File: src/rtl/pipe_hazard_ctrl.sv
// pipe_hazard_ctrl: stall/flush/forwarding sequencer for a 5-stage pipeline.
// Handles load-use and branch hazards, freezes the pipe while a data-RAM
// access is outstanding, selects EX operand forwarding, and records a sticky
// bus-timeout error.
// Optional feature: define PERF_CNT_EN to build saturating stall/flush counters.
module pipe_hazard_ctrl #(
  parameter int MEM_TIMEOUT = 255,
  parameter int CNT_W       = 8,
  parameter int PERF_W      = 32
) (
  input  logic              clk,
  input  logic              rst,
  input  logic [4:0]        ID_rR1,
  input  logic [4:0]        ID_rR2,
  input  logic              ID_re1,
  input  logic              ID_re2,
  input  logic [4:0]        EX_wR,
  input  logic              EX_rf_we,
  input  logic              EX_is_load,
  input  logic              EX_br_taken,
  input  logic [4:0]        MEM_wR,
  input  logic              MEM_rf_we,
  input  logic [4:0]        WB_wR,
  input  logic              WB_rf_we,
  input  logic              MEM_req,
  input  logic              mem_ack,
  output logic              pc_stall,
  output logic              IFID_stall,
  output logic              IDEX_stall,
  output logic              EXMEM_stall,
  output logic              IFID_flush,
  output logic              IDEX_flush,
  output logic              MEMWB_flush,
  output logic [1:0]        fwd_a,
  output logic [1:0]        fwd_b,
  output logic              mem_err,
  output logic [PERF_W-1:0] stall_cycles,
  output logic [PERF_W-1:0] flush_count
);

  typedef enum logic {RUN, MEM_WAIT} state_t;

  state_t           state, next_state;
  logic [CNT_W-1:0] wait_cnt, next_cnt;
  logic             set_err;
  logic             load_use;

  // Load-use: EX load writes a register that the ID instruction actually reads.
  assign load_use = EX_is_load && EX_rf_we && (EX_wR != 5'd0) &&
                    ((ID_re1 && (ID_rR1 == EX_wR)) || (ID_re2 && (ID_rR2 == EX_wR)));

  // Operand forwarding select: MEM beats WB beats RF; x0 is never forwarded.
  always_comb begin
    // NOTE: every always_comb output gets a default first so no path leaves it
    // unassigned; otherwise synthesis infers a latch.
    fwd_a = 2'd0;
    fwd_b = 2'd0;
    if (rst) begin
      if (ID_re1 && ID_rR1 != 5'd0 && MEM_rf_we && MEM_wR == ID_rR1)     fwd_a = 2'd1;
      else if (ID_re1 && ID_rR1 != 5'd0 && WB_rf_we && WB_wR == ID_rR1)  fwd_a = 2'd2;
      if (ID_re2 && ID_rR2 != 5'd0 && MEM_rf_we && MEM_wR == ID_rR2)     fwd_b = 2'd1;
      else if (ID_re2 && ID_rR2 != 5'd0 && WB_rf_we && WB_wR == ID_rR2)  fwd_b = 2'd2;
    end
  end

  // Next-state and stall/flush decode from state plus current hazards.
  always_comb begin
    pc_stall    = 1'b0;
    IFID_stall  = 1'b0;
    IDEX_stall  = 1'b0;
    EXMEM_stall = 1'b0;
    IFID_flush  = 1'b0;
    IDEX_flush  = 1'b0;
    MEMWB_flush = 1'b0;
    next_state  = state;
    next_cnt    = wait_cnt;
    set_err     = 1'b0;
    if (!rst) begin
      IFID_flush  = 1'b1;
      IDEX_flush  = 1'b1;
      MEMWB_flush = 1'b1;
      next_state  = RUN;
      next_cnt    = '0;
    end else begin
      unique case (state)
        RUN: begin
          if (MEM_req && !mem_ack) begin
            pc_stall    = 1'b1;
            IFID_stall  = 1'b1;
            IDEX_stall  = 1'b1;
            EXMEM_stall = 1'b1;
            MEMWB_flush = 1'b1;
            next_state  = MEM_WAIT;
            next_cnt    = CNT_W'(1);
          end else if (EX_br_taken) begin
            IFID_flush = 1'b1;
            IDEX_flush = 1'b1;
          end else if (load_use) begin
            pc_stall   = 1'b1;
            IFID_stall = 1'b1;
            IDEX_flush = 1'b1;
          end
        end
        MEM_WAIT: begin
          // EX is frozen here, so branch and load-use are re-evaluated after exit.
          if (mem_ack) begin
            next_state = RUN;
            next_cnt   = '0;
          end else if (wait_cnt == CNT_W'(MEM_TIMEOUT)) begin
            MEMWB_flush = 1'b1;
            set_err     = 1'b1;
            next_state  = RUN;
            next_cnt    = '0;
          end else begin
            pc_stall    = 1'b1;
            IFID_stall  = 1'b1;
            IDEX_stall  = 1'b1;
            EXMEM_stall = 1'b1;
            MEMWB_flush = 1'b1;
            if (wait_cnt != '1) next_cnt = wait_cnt + CNT_W'(1);
          end
        end
        default: next_state = RUN;
      endcase
    end
  end

  // State, wait counter and sticky error register.
  always_ff @(posedge clk) begin
    // NOTE: sequential state uses non-blocking assignment so every register
    // samples pre-edge values regardless of statement order.
    if (!rst) begin
      state    <= RUN;
      wait_cnt <= '0;
      mem_err  <= 1'b0;
    end else begin
      state    <= next_state;
      wait_cnt <= next_cnt;
      if (set_err) mem_err <= 1'b1;
    end
  end

`ifdef PERF_CNT_EN
  // Saturating performance counters, held at zero during reset.
  always_ff @(posedge clk) begin
    if (!rst) begin
      stall_cycles <= '0;
      flush_count  <= '0;
    end else begin
      if (pc_stall && stall_cycles != '1)
        stall_cycles <= stall_cycles + PERF_W'(1);
      if ((IFID_flush || IDEX_flush) && flush_count != '1)
        flush_count <= flush_count + PERF_W'(1);
    end
  end
`else
  assign stall_cycles = '0;
  assign flush_count  = '0;
`endif

endmodule

File: config.mk
export PLATFORM = ihp-sg13g2
export DESIGN_NAME = pipe_hazard_ctrl
export DESIGN_NICKNAME = d
export VERILOG_FILES = /design/src/rtl/pipe_hazard_ctrl.sv
export SDC_FILE = /design/constraint.sdc
export NUM_CORES = 1
export LEC_CHECK = 0
export ABC_AREA = 1
export ABC_CLOCK_PERIOD_IN_PS = 1100
export BUFFER_PORTS_ARGS = -buffer_cell sg13g2_buf_4
export CAP_MARGIN = 25
export CORE_MARGIN = 20
export CORE_UTILIZATION = 43
export DETAILED_ROUTE_END_ITERATION = 8
export GPL_ROUTABILITY_DRIVEN = 0
export PLACE_DENSITY = 0.82
export SYNTH_ARGS = -nofsm -noshare
export SYNTH_HDL_FRONTEND = slang
export SYNTH_SLANG_ARGS = --single-unit
File: constraint.sdc
create_clock -name clk -period 1.1 [get_ports clk]
set_input_delay 0.165 -clock clk [delete_from_list [all_inputs] [get_ports clk]]
set_output_delay 0.165 -clock clk [all_outputs]
set_load 0.005 [all_outputs]
==> results of run 1 <==
[final cells by class]
cell class | instances | share of cell area
multi-input combinational | 121 | 0.390
timing repair buffer | 57 | 0.237
tie | 74 | 0.168
sequential | 10 | 0.155
inverter | 19 | 0.0359
clock buffer | 3 | 0.0137
[state kept, by name, indices dropped and copies added (netlist names)]
register and count:
state 1, wait_cnt 8, mem_err 1
[logic make-up after synthesis]
family,after synthesis,synth area share
AOI/OAI and AO/OA,12,0.0520
xor gates and xnor gates,27,0.168
buffers and inverters,85,0.254
DFF,10,0.210
other,2,0.00622
and+or+nand+nor,82,0.310
[synth_stat cells, types with 4 or more instances]
cell | number | area share
sg13g2_a21oi_1 | 5 | 0.019
sg13g2_buf_1 | 66 | 0.21
sg13g2_dfrbpq_1 | 10 | 0.21
sg13g2_inv_1 | 15 | 0.035
sg13g2_nand2_1 | 24 | 0.075
sg13g2_nand2_2 | 7 | 0.033
sg13g2_nand3_1 | 7 | 0.027
sg13g2_nor2_1 | 20 | 0.062
sg13g2_nor3_1 | 9 | 0.035
sg13g2_o21ai_1 | 4 | 0.016
sg13g2_xnor2_1 | 19 | 0.12
sg13g2_xor2_1 | 8 | 0.050
[critical path: cells and delay by family (launching register included)]
kind | cells | cell delay (ns)
buffers and inverters | 1 | 0.08
flip-flops | 1 | 0.19
AND/OR/NAND/NOR | 7 | 0.50
[per-layer routing]
metal | vias to the layer above | track usage | routed length (um)
Metal1 | 687 | - | -
Metal2 | 563 | 0.159 | 2970
Metal3 | 27 | 0.122 | 3200
Metal4 | 0 | 0 | 97
Metal5 | - | 0 | 0
[repair_timing]
action | in CTS | in global routing
pin swaps | 1 | 3
endpoints found under the setup margin | 2 | 5
setup buffers | 6 | 2
resized for setup | 2 | 2
[power groups by stage]
| stage | clock network, uW | logic, uW | registers [uW] |
|---|---|---|---|
| 2_1_floorplan | 0 | 173 | 508 |
| 3_3_place_gp | 0 | 263 | 507 |
| 3_5_place_dp | 0 | 266 | 507 |
| 4_1_cts | 180 | 268 | 502 |
| 5_1_grt | 196 | 318 | 503 |
| 6_report | 173 | 285 | 503 |
[how the worst min path moves through the flow]
stage | to | startpoint | cells after the start
2_1_floorplan | wait_cnt[7] | rst | 2
5_1_grt | wait_cnt[7] | rst | 3
6_report | wait_cnt[7] | rst | 3
3_5_place_dp | mem_err | mem_err | 2
3_3_place_gp | wait_cnt[7] | wait_cnt[7] | 2
4_1_cts | wait_cnt[7] | rst | 3
[stage by stage]
step                      std cells  TNS [ns]  power, uW  hold WS, ns  cell area, um2
after detailed placement        274         0        773        0.300            3080
after CTS                       283         0        950        0.196            3180
after floorplan                 290         0        680        0.255            2860
after global routing            284    -0.456       1020        0.201            3190
after global placement          274         0        770        0.297            3080
final                           284   -0.0139        961        0.196            3190
==> results.py, run 1 <==
metrics = {
    "timing": {
        "rsz_0062_raised_after_global_routing": "yes",
        "maxSlewViolCount": 0,
        "finalWorstSetupSlack_ns": -0.00816,
        "max_clock_freq_mhz": 902,
        "setup_violations": 2,
        "max_slew.worst_pin.slew_ns": 0.249,
        "worst_clock_skew_ns": 0.00219,
        "max-slew-margin-rel": 0.901,
        "finalCritPeriodShare": 1.01,
        "hold_viol_final": 0,
        "fanout_violations": 0,
        "layout_min_cycle_time_ns": 1.11,
    },
    "placement": {
        "io_buffers": 47,
        "dpl_worst_slack_ns": 0.0765,
        "dp_hpwl_um": 5660,
    },
    "global_routing": {
        "initial_antenna_violation_count": 0,
        "overflow": 0,
        "grt_pass1_vias": 1451,
        "grt_first_pass_wirelength_um": 9620,
        "grt_start_max_net_pins": 9,
        "grtUsageTotal": 0.0694,
    },
    "clock_network": {
        "cts_root_buf": "sg13g2_buf_4",
        "clock_transition_at_the_register_clock_pins_on_the_worst_setup_and_hold_paths_after_cts_ns": 0.04,
        "cts_tree": "done",
        "clk_buf_depth": 2,
        "insertion_delay_ns": 0.17,
        "cts_sinks": 10,
        "htree_levels": 1,
        "cts_buffers": 3,
        "hold_buffers": 0,
    },
    "pwr": {
        "power_density_nw_per_um2": 302,
        "seq_power_share": 0.523,
        "power_switching_share": 0.236,
        "ir_worst_vdd_mv": 4.72,
        "power.combinational.fraction": 0.296,
        "power.share.clock": 0.180,
        "static-leakage-power_uw": 0.130,
        "power.switching_uw": 226,
        "int_power_uw": 735,
    },
    "finish": {
        "mostFrequentLayoutCell": "sg13g2_tielo",
        "fin_util": 0.638,
        "register_area_um2": 494,
        "syn_to_final_growth_pct": 36.5,
        "antenna_cells": 0,
        "multi_input_area_um2": 1240,
        "layout.cells.most_common_list": "64 x sg13g2_tielo, 50 x sg13g2_buf_4, 23 x sg13g2_nand2_1",
        "num-nets-final": 322,
        "drive_gt1_frac": 0.243,
        "layout.filler_cells": 268,
    },
    "die": {
        "core_area_um2": 5000,
        "top_level_ports": 112,
        "start_util": 0.467,
        "rows": 18,
        "well_tap_count": 0,
        "die_area_um2": 12900,
        "fp.dieW_um": 114,
        "die_h_um": 114,
    },
    "detailed_routing": {
        "post-route-drc-count": 0,
        "drt-vias-per-instance": 4.50,
        "wl_um": 6270,
        "drt_pass1_iterations": 4,
        "route.detailed.wl_per_inst_um": 22.1,
        "detailedRoute.firstIterationViolations": 67,
        "ant_nets": 0,
        "vias": 1277,
    },
    "status": {
        "run_status": "finished, violations left",
        "failed_checks": "negative setup slack",
    },
    "run": {
        "max_cap_violations": 0,
    },
    "setup_path": {
        "cpPeakStageDelay_ns": 0.19,
        "cp_dominant_cell_by_count": "sg13g2_nand2_2",
        "slowest_cell_on_the_critical_path": "sg13g2_dfrbpq_2",
        "critPathCaptureType": "primary output",
        "cp_data_arrival_time_ns": 0.94,
        "reg2reg_from": "wait_cnt[0]",
        "critical_path.max_fanout": 2,
        "crit_chain": "nand2_2 > nor3_2 > nand3_1 > nand2_2 > nand2_2 > nand2_2 > nand2_2 > buf_4",
        "ff2ff_setup_slack_ns": 0.06,
        "required_ns": 0.94,
        "worstSetupStartpointType": "register",
        "worst_r2r_path_depth": 10,
        "critical_path_class": "register to primary output",
        "timing.critical_path.to": "pc_stall",
        "worstSetupStartpoint": "wait_cnt[0]",
        "rr_endpoint": "mem_err",
    },
    "synthesis": {
        "ys_ff_latch": 10,
        "yosysWarnings": 1,
        "register_area_share_after_synthesis": 0.210,
        "synth.lib_cells_used.distinct": 27,
        "syn-cell-area_um2": 2340,
        "post_synth_inst_count": 218,
        "syn_avg_cell_area_um2": 10.7,
        "dominantRegCellSynth": "sg13g2_dfrbpq_1",
    },
    "hold_path": {
        "holdCritPathClass": "input port to register",
    },
}
(Power assumes the default switching activity.)
==> run 2: changes to the inputs <==
- ABC_AREA: 1 -> not set
- CAP_MARGIN: 25 -> 20
- CORE_UTILIZATION: 43 -> 42
- PLACE_DENSITY: 0.82 -> 0.81
==> run 2 against run 1 <==
Compared with the run above:
- the run still ends with negative setup slack unresolved
- core utilization decreased by 0.85 points
- combinational power decreased by 5%
- worst hold slack better by 0.027 ns
- final cell count decreased by 8.5%
- synthesized area shrank 5.0%
==> results.py, run 2 <==
metrics = {
    "detailed_routing": {
        "post-route-drc-count": 0,
        "ant_nets": 0,
        "vias": 1197,
        "detailedRoute.firstIterationViolations": 78,
        "wl_um": 6370,
        "route.detailed.wl_per_inst_um": 24.5,
        "drt_pass1_iterations": 4,
        "drt-vias-per-instance": 4.60,
    },
    "clock_network": {
        "clock_transition_at_the_register_clock_pins_on_the_worst_setup_and_hold_paths_after_cts_ns": 0.04,
        "cts_tree": "done",
        "cts_buffers": 3,
        "cts_root_buf": "sg13g2_buf_4",
        "cts_sinks": 10,
        "insertion_delay_ns": 0.17,
        "clk_buf_depth": 2,
        "hold_buffers": 0,
        "htree_levels": 1,
    },
    "hold_path": {
        "holdCritPathClass": "input port to register",
    },
    "finish": {
        "mostFrequentLayoutCell": "sg13g2_tielo",
        "final_area_um2": 3100,
        "drive_gt1_frac": 0.219,
        "antenna_cells": 0,
        "layout.cells.most_common_list": "64 x sg13g2_tielo, 50 x sg13g2_buf_4, 17 x sg13g2_xor2_1",
        "fin_util": 0.630,
        "syn_to_final_growth_pct": 39.9,
        "max_ffs_per_register": 8,
        "top_regs": "wait_cnt (8), mem_err (1), state (1)",
        "num-nets-final": 298,
        "largest_register": "wait_cnt",
        "finalNonFillerCells": 260,
        "layout.filler_cells": 270,
    },
    "setup_path": {
        "critical_path.max_fanout": 2,
        "rr_endpoint": "wait_cnt[7]",
        "critical_path_buf_inv_count": 1,
        "cp_num_cells": 5,
        "critPathCaptureType": "primary output",
        "critical_path_class": "register to primary output",
        "worstSetupStartpointType": "register",
        "cp_data_arrival_time_ns": 1.04,
        "cp_dominant_cell_by_count": "sg13g2_o21ai_1",
        "reg2reg_from": "wait_cnt[0]",
        "cpPeakStageDelay_ns": 0.19,
        "required_ns": 0.94,
        "slowest_cell_on_the_critical_path": "sg13g2_dfrbpq_1",
        "worst_r2r_path_depth": 5,
        "path_delay_family": "simple AND/OR/NAND/NOR gates",
        "worstSetupStartpoint": "wait_cnt[0]",
        "crit_chain": "and4_1 > nand4_1 > o21ai_1 > o21ai_1 > buf_4",
        "timing.critical_path.to": "pc_stall",
        "ff2ff_setup_slack_ns": 0.15,
    },
    "run": {
        "max_cap_violations": 0,
    },
    "global_routing": {
        "grt_start_max_net_pins": 9,
        "overflow": 0,
        "initial_antenna_violation_count": 0,
        "grt_pass1_vias": 1228,
        "grtUsageTotal": 0.0685,
        "grt_first_pass_wirelength_um": 9250,
    },
    "timing": {
        "worst_clock_skew_ns": 0.00228,
        "max-slew-margin-rel": 0.892,
        "max_clock_freq_mhz": 831,
        "setup_violations": 5,
        "hold_viol_final": 0,
        "layout_min_cycle_time_ns": 1.20,
        "maxSlewViolCount": 0,
        "max_slew.worst_pin.slew_ns": 0.270,
        "finalWorstSetupSlack_ns": -0.103,
        "fanout_violations": 0,
        "finalCritPeriodShare": 1.09,
        "rsz_0062_raised_after_global_routing": "yes",
    },
    "pwr": {
        "sum_of_internal_switching_and_leakage_power_uw": 953,
        "power_density_nw_per_um2": 307,
        "ir_worst_vdd_mv": 1.53,
        "static-leakage-power_uw": 0.132,
    },
    "placement": {
        "post-place-cells": 250,
        "io_buffers": 47,
        "dp_hpwl_um": 5550,
        "dpl-instance-area_um2": 2970,
    },
    "synthesis": {
        "synth.most_common_cell": "sg13g2_buf_1",
        "register_area_share_after_synthesis": 0.221,
        "synth_top_cell_area_share": 0.221,
        "synthTopCellsByCount": "66 x sg13g2_buf_1, 17 x sg13g2_xor2_1, 14 x sg13g2_o21ai_1, 14 x sg13g2_xnor2_1",
        "synthTopCellsByArea": "sg13g2_dfrbpq_1 22%, sg13g2_buf_1 22%, sg13g2_xor2_1 11%",
        "syn-cell-area_um2": 2220,
        "dominantRegCellSynth": "sg13g2_dfrbpq_1",
        "ys_ff_latch": 10,
        "synth_largest_area_cell": "sg13g2_dfrbpq_1",
        "syn_avg_cell_area_um2": 11.7,
        "post_synth_inst_count": 190,
        "synth.lib_cells_used.distinct": 26,
        "yosysWarnings": 1,
    },
    "die": {
        "fp.dieW_um": 113,
        "die_h_um": 113,
        "rows": 18,
        "core_area_um2": 4930,
        "well_tap_count": 0,
        "die_area_um2": 12700,
        "top_level_ports": 112,
        "start_util": 0.450,
    },
    "status": {
        "run_status": "finished, violations left",
        "failed_checks": "negative setup slack",
    },
}
run 2: cell count changes in the layout (fill, tap and decap cells not counted), moves of 5 or more:
cell | previous run | this run
sg13g2_nand2_1 | 23 | 5
sg13g2_xor2_1 | 8 | 17
sg13g2_a21oi_1 | 5 | 10
sg13g2_buf_1 | 10 | 15
sg13g2_o21ai_1 | 4 | 14
sg13g2_nand2_2 | 8 | 0
sg13g2_xnor2_1 | 19 | 14
sg13g2_inv_1 | 15 | 4
sg13g2_nor2_1 | 19 | 5
sg13g2_nand3_1 | 7 | 2
run 2: cell families after synthesis:
group                     share of synthesized area
AOI/OAI and AO/OA                             0.103
buffers and inverters                         0.243
and+or+nand+nor                               0.224
other                                       0.00654
xor gates and xnor gates                      0.203
DFF                                           0.221
run 2: cell type report:
class | instances | area (um2) | share of cell area
repair buffers | 63 | 800 | 0.258
tie cells | 74 | 537 | 0.173
inverters | 4 | 21.8 | 0.00701
multi-input cells | 106 | 1210 | 0.390
clock buffers | 3 | 43.5 | 0.0140
flip-flops and latches | 10 | 490 | 0.158
run 2: worst min path at each step:
stage | cells after the start | from | slack [ns] | to
floorplan | 2 | mem_err | 0.27 | mem_err
global placement | 2 | mem_err | 0.28 | mem_err
detailed placement | 2 | mem_err | 0.29 | mem_err
CTS | 4 | mem_ack | 0.22 | wait_cnt[0]
global route | 4 | mem_ack | 0.25 | wait_cnt[0]
finish | 4 | mem_ack | 0.22 | wait_cnt[0]
run 2: per-layer routing:
metal,global-route usage,wire length (um)
Metal3,0.0963,2410
Metal4,0,81
Metal5,0,0
Metal2,0.190,3880
run 2: per-stage QoR:
stage | hold slack [ns] | TNS, ns | setup WS, ns
2_1_floorplan | 0.269 | 0 | 0.0635
3_3_place_gp | 0.278 | -0.000767 | -0.000431
3_5_place_dp | 0.286 | -0.0407 | -0.0207
4_1_cts | 0.223 | -0.360 | -0.103
5_1_grt | 0.245 | -0.803 | -0.189
6_report | 0.224 | -0.370 | -0.103
run 2: repair_timing:
| action | CTS | global route |
|---|---|---|
| resized for setup | 1 | 4 |
| pin swaps | 3 | 6 |
| setup buffers | 2 | 5 |
| endpoints found under the setup margin | 5 | 8 |
run 2: power breakdown:
group          total (uW)  internal (uW)  switching, uW
sequential            501            498           3.36
combinational         270            131            138
clock                 183            100           82.3
total                 953            729            224
run 2: tightest hold or removal path, stage by stage:
cell,delay (ns)
sg13g2_buf_4,0.08
sg13g2_nor3_1,0.04
sg13g2_a21oi_1,0.04
sg13g2_nor2_1,0.03
==> run 3: changes to the inputs <==
- ABC_CLOCK_PERIOD_IN_PS: 1100 -> 1400
- CORE_UTILIZATION: 42 -> 46
- PLACE_DENSITY: 0.81 -> 0.88
- clock period: 1.1 -> 1.4 ns (I/O delays scaled with it)
==> run 3 against run 2 <==
Compared with the run above:
- the flow now finishes without violations
- critical endpoint unchanged
- largest power group unchanged
- critical path depth stayed put
- setup slack better by 0.19 ns
- die area is 5.7% lower
- first-iteration DRC count is 21% lower
- routed wire length is 0.44% lower
==> results.py, run 3 (synthesis results as in run 2) <==
metrics = {
    "setup_path": {
        "critPathCaptureType": "primary output",
        "cp_dominant_cell_by_count": "sg13g2_o21ai_1",
        "critical_path.max_fanout": 5,
        "cpPeakStageDelay_ns": 0.23,
        "cp_data_arrival_time_ns": 1.10,
        "critical_path_class": "register to primary output",
        "worstSetupStartpointType": "register",
        "required_ns": 1.19,
        "slowest_cell_on_the_critical_path": "sg13g2_and4_2",
        "crit_chain": "and4_2 > nand4_1 > o21ai_1 > o21ai_1 > buf_4",
    },
    "timing": {
        "fanout_violations": 0,
        "fin_worst_hold_slack_ns": 0.282,
        "worst_clock_skew_ns": 0.00782,
        "max_slew.worst_pin.slew_ns": 0.240,
        "hold_viol_final": 0,
        "maxSlewViolCount": 0,
        "max-slew-margin-rel": 0.904,
        "finalCritPeriodShare": 0.937,
        "setup_violations": 0,
        "max_clock_freq_mhz": 762,
        "finalWorstSetupSlack_ns": 0.0881,
        "layout_min_cycle_time_ns": 1.31,
    },
    "finish": {
        "largest_register": "wait_cnt",
        "fin_util": 0.670,
        "num-nets-final": 287,
        "syn_to_final_growth_pct": 34.1,
        "mostFrequentLayoutCell": "sg13g2_tielo",
        "layout.cells.most_common_list": "64 x sg13g2_tielo, 47 x sg13g2_buf_4, 17 x sg13g2_xor2_1",
        "final_area_um2": 2980,
        "antenna_cells": 0,
        "max_ffs_per_register": 8,
        "layout.filler_cells": 247,
        "drive_gt1_frac": 0.217,
        "top_regs": "wait_cnt (8), mem_err (1), state (1)",
    },
    "placement": {
        "io_buffers": 47,
        "dp_hpwl_um": 5650,
        "dpl-instance-area_um2": 2920,
        "dpl_worst_slack_ns": 0.203,
    },
    "clock_network": {
        "cts_buffers": 3,
        "htree_levels": 1,
        "clk_buf_depth": 2,
        "clock_transition_at_the_register_clock_pins_on_the_worst_setup_and_hold_paths_after_cts_ns": 0.06,
        "cts_sinks": 10,
        "cts_tree": "done",
        "hold_buffers": 0,
        "insertion_delay_ns": 0.16,
        "cts_root_buf": "sg13g2_buf_2",
    },
    "detailed_routing": {
        "post-route-drc-count": 0,
        "vias": 1172,
        "wl_um": 6340,
        "detailroute.wirelength.metal3_um": 2620,
        "ant_nets": 0,
        "metal2Wirelength_um": 3580,
        "drt_pass1_iterations": 4,
        "detailedRoute.firstIterationViolations": 62,
        "route.detailed.wl_per_inst_um": 25.5,
        "drt-vias-per-instance": 4.71,
        "routed-wl-metal4_um": 143,
    },
    "global_routing": {
        "overflow": 0,
        "initial_antenna_violation_count": 0,
        "grt_start_max_net_pins": 9,
        "grt_pass1_vias": 1203,
        "grtUsageTotal": 0.0725,
        "grt_first_pass_wirelength_um": 9490,
    },
    "die": {
        "start_util": 0.500,
        "rows": 17,
        "well_tap_count": 0,
        "die_h_um": 109,
        "fp.dieW_um": 109,
        "die_area_um2": 12000,
        "top_level_ports": 112,
        "core_area_um2": 4440,
    },
    "run": {
        "max_cap_violations": 0,
    },
    "status": {
        "run_status": "finished clean",
    },
    "pwr": {
        "sum_of_internal_switching_and_leakage_power_uw": 694,
        "power_density_nw_per_um2": 233,
        "ir_worst_vdd_mv": 1.00,
        "static-leakage-power_uw": 0.106,
    },
    "hold_path": {
        "holdCritPathClass": "input port to register",
    },
}
-- run 3: layout make-up --
cell class,count,area [um2],area share
Multi-Input combinational cell,106,1180,0.396
Inverter,4,21.8,0.00732
Tie cell,74,537,0.180
Clock buffer,3,27.2,0.00915
Sequential cell,10,494,0.166
Timing Repair Buffer,52,719,0.241
-- run 3: metal layers --
| layer | global-route usage | share of wire | vias to the layer above |
|---|---|---|---|
| Metal1 | - | - | 630 |
| Metal2 | 0.197 | 0.56 | 513 |
| Metal3 | 0.104 | 0.41 | 29 |
| Metal4 | 0.00199 | 0.023 | 0 |
| Metal5 | 0 | 0 | - |
-- run 3: report_power, final --
| group | switching (uW) | total, uW | internal (uW) |
|---|---|---|---|
| registers | 4.30 | 395 | 390 |
| logic | 103 | 201 | 98.3 |
| clock network | 56.2 | 98.9 | 42.6 |
-- run 3: critical path: cells and delay by family (launching register included) --
kind / cells / cell delay, ns
and+or+nand+nor: 2 / 0.38
buffers and inverters: 1 / 0.09
AOI/OAI and AO/OA: 2 / 0.25
DFF: 1 / 0.21
-- run 3: final timing paths --
path / startpoint / to / slack, ns / cells after the start
worst max-delay path: wait_cnt[2] / pc_stall / 0.09 / 5
worst min-delay path: mem_ack / wait_cnt[0] / 0.28 / 4
worst max register to register: wait_cnt[2] / wait_cnt[6] / 0.39 / 5
worst min register to register: mem_err / mem_err / 0.30 / 2
-- run 3: repair_timing --
| action | 4_1_cts | 5_1_grt |
|---|---|---|
| hold endpoints to repair | 0 | 0 |
| setup buffers | 0 | 3 |
| endpoints found under the setup margin | 0 | 4 |
| resized for setup | 0 | 3 |
-- run 3: through the flow --
stage	cells	setup TNS [ns]
CTS	246	0
global placement	243	0
global route	249	-0.0414
detailed placement	243	0
floorplan	262	0
finish	249	0
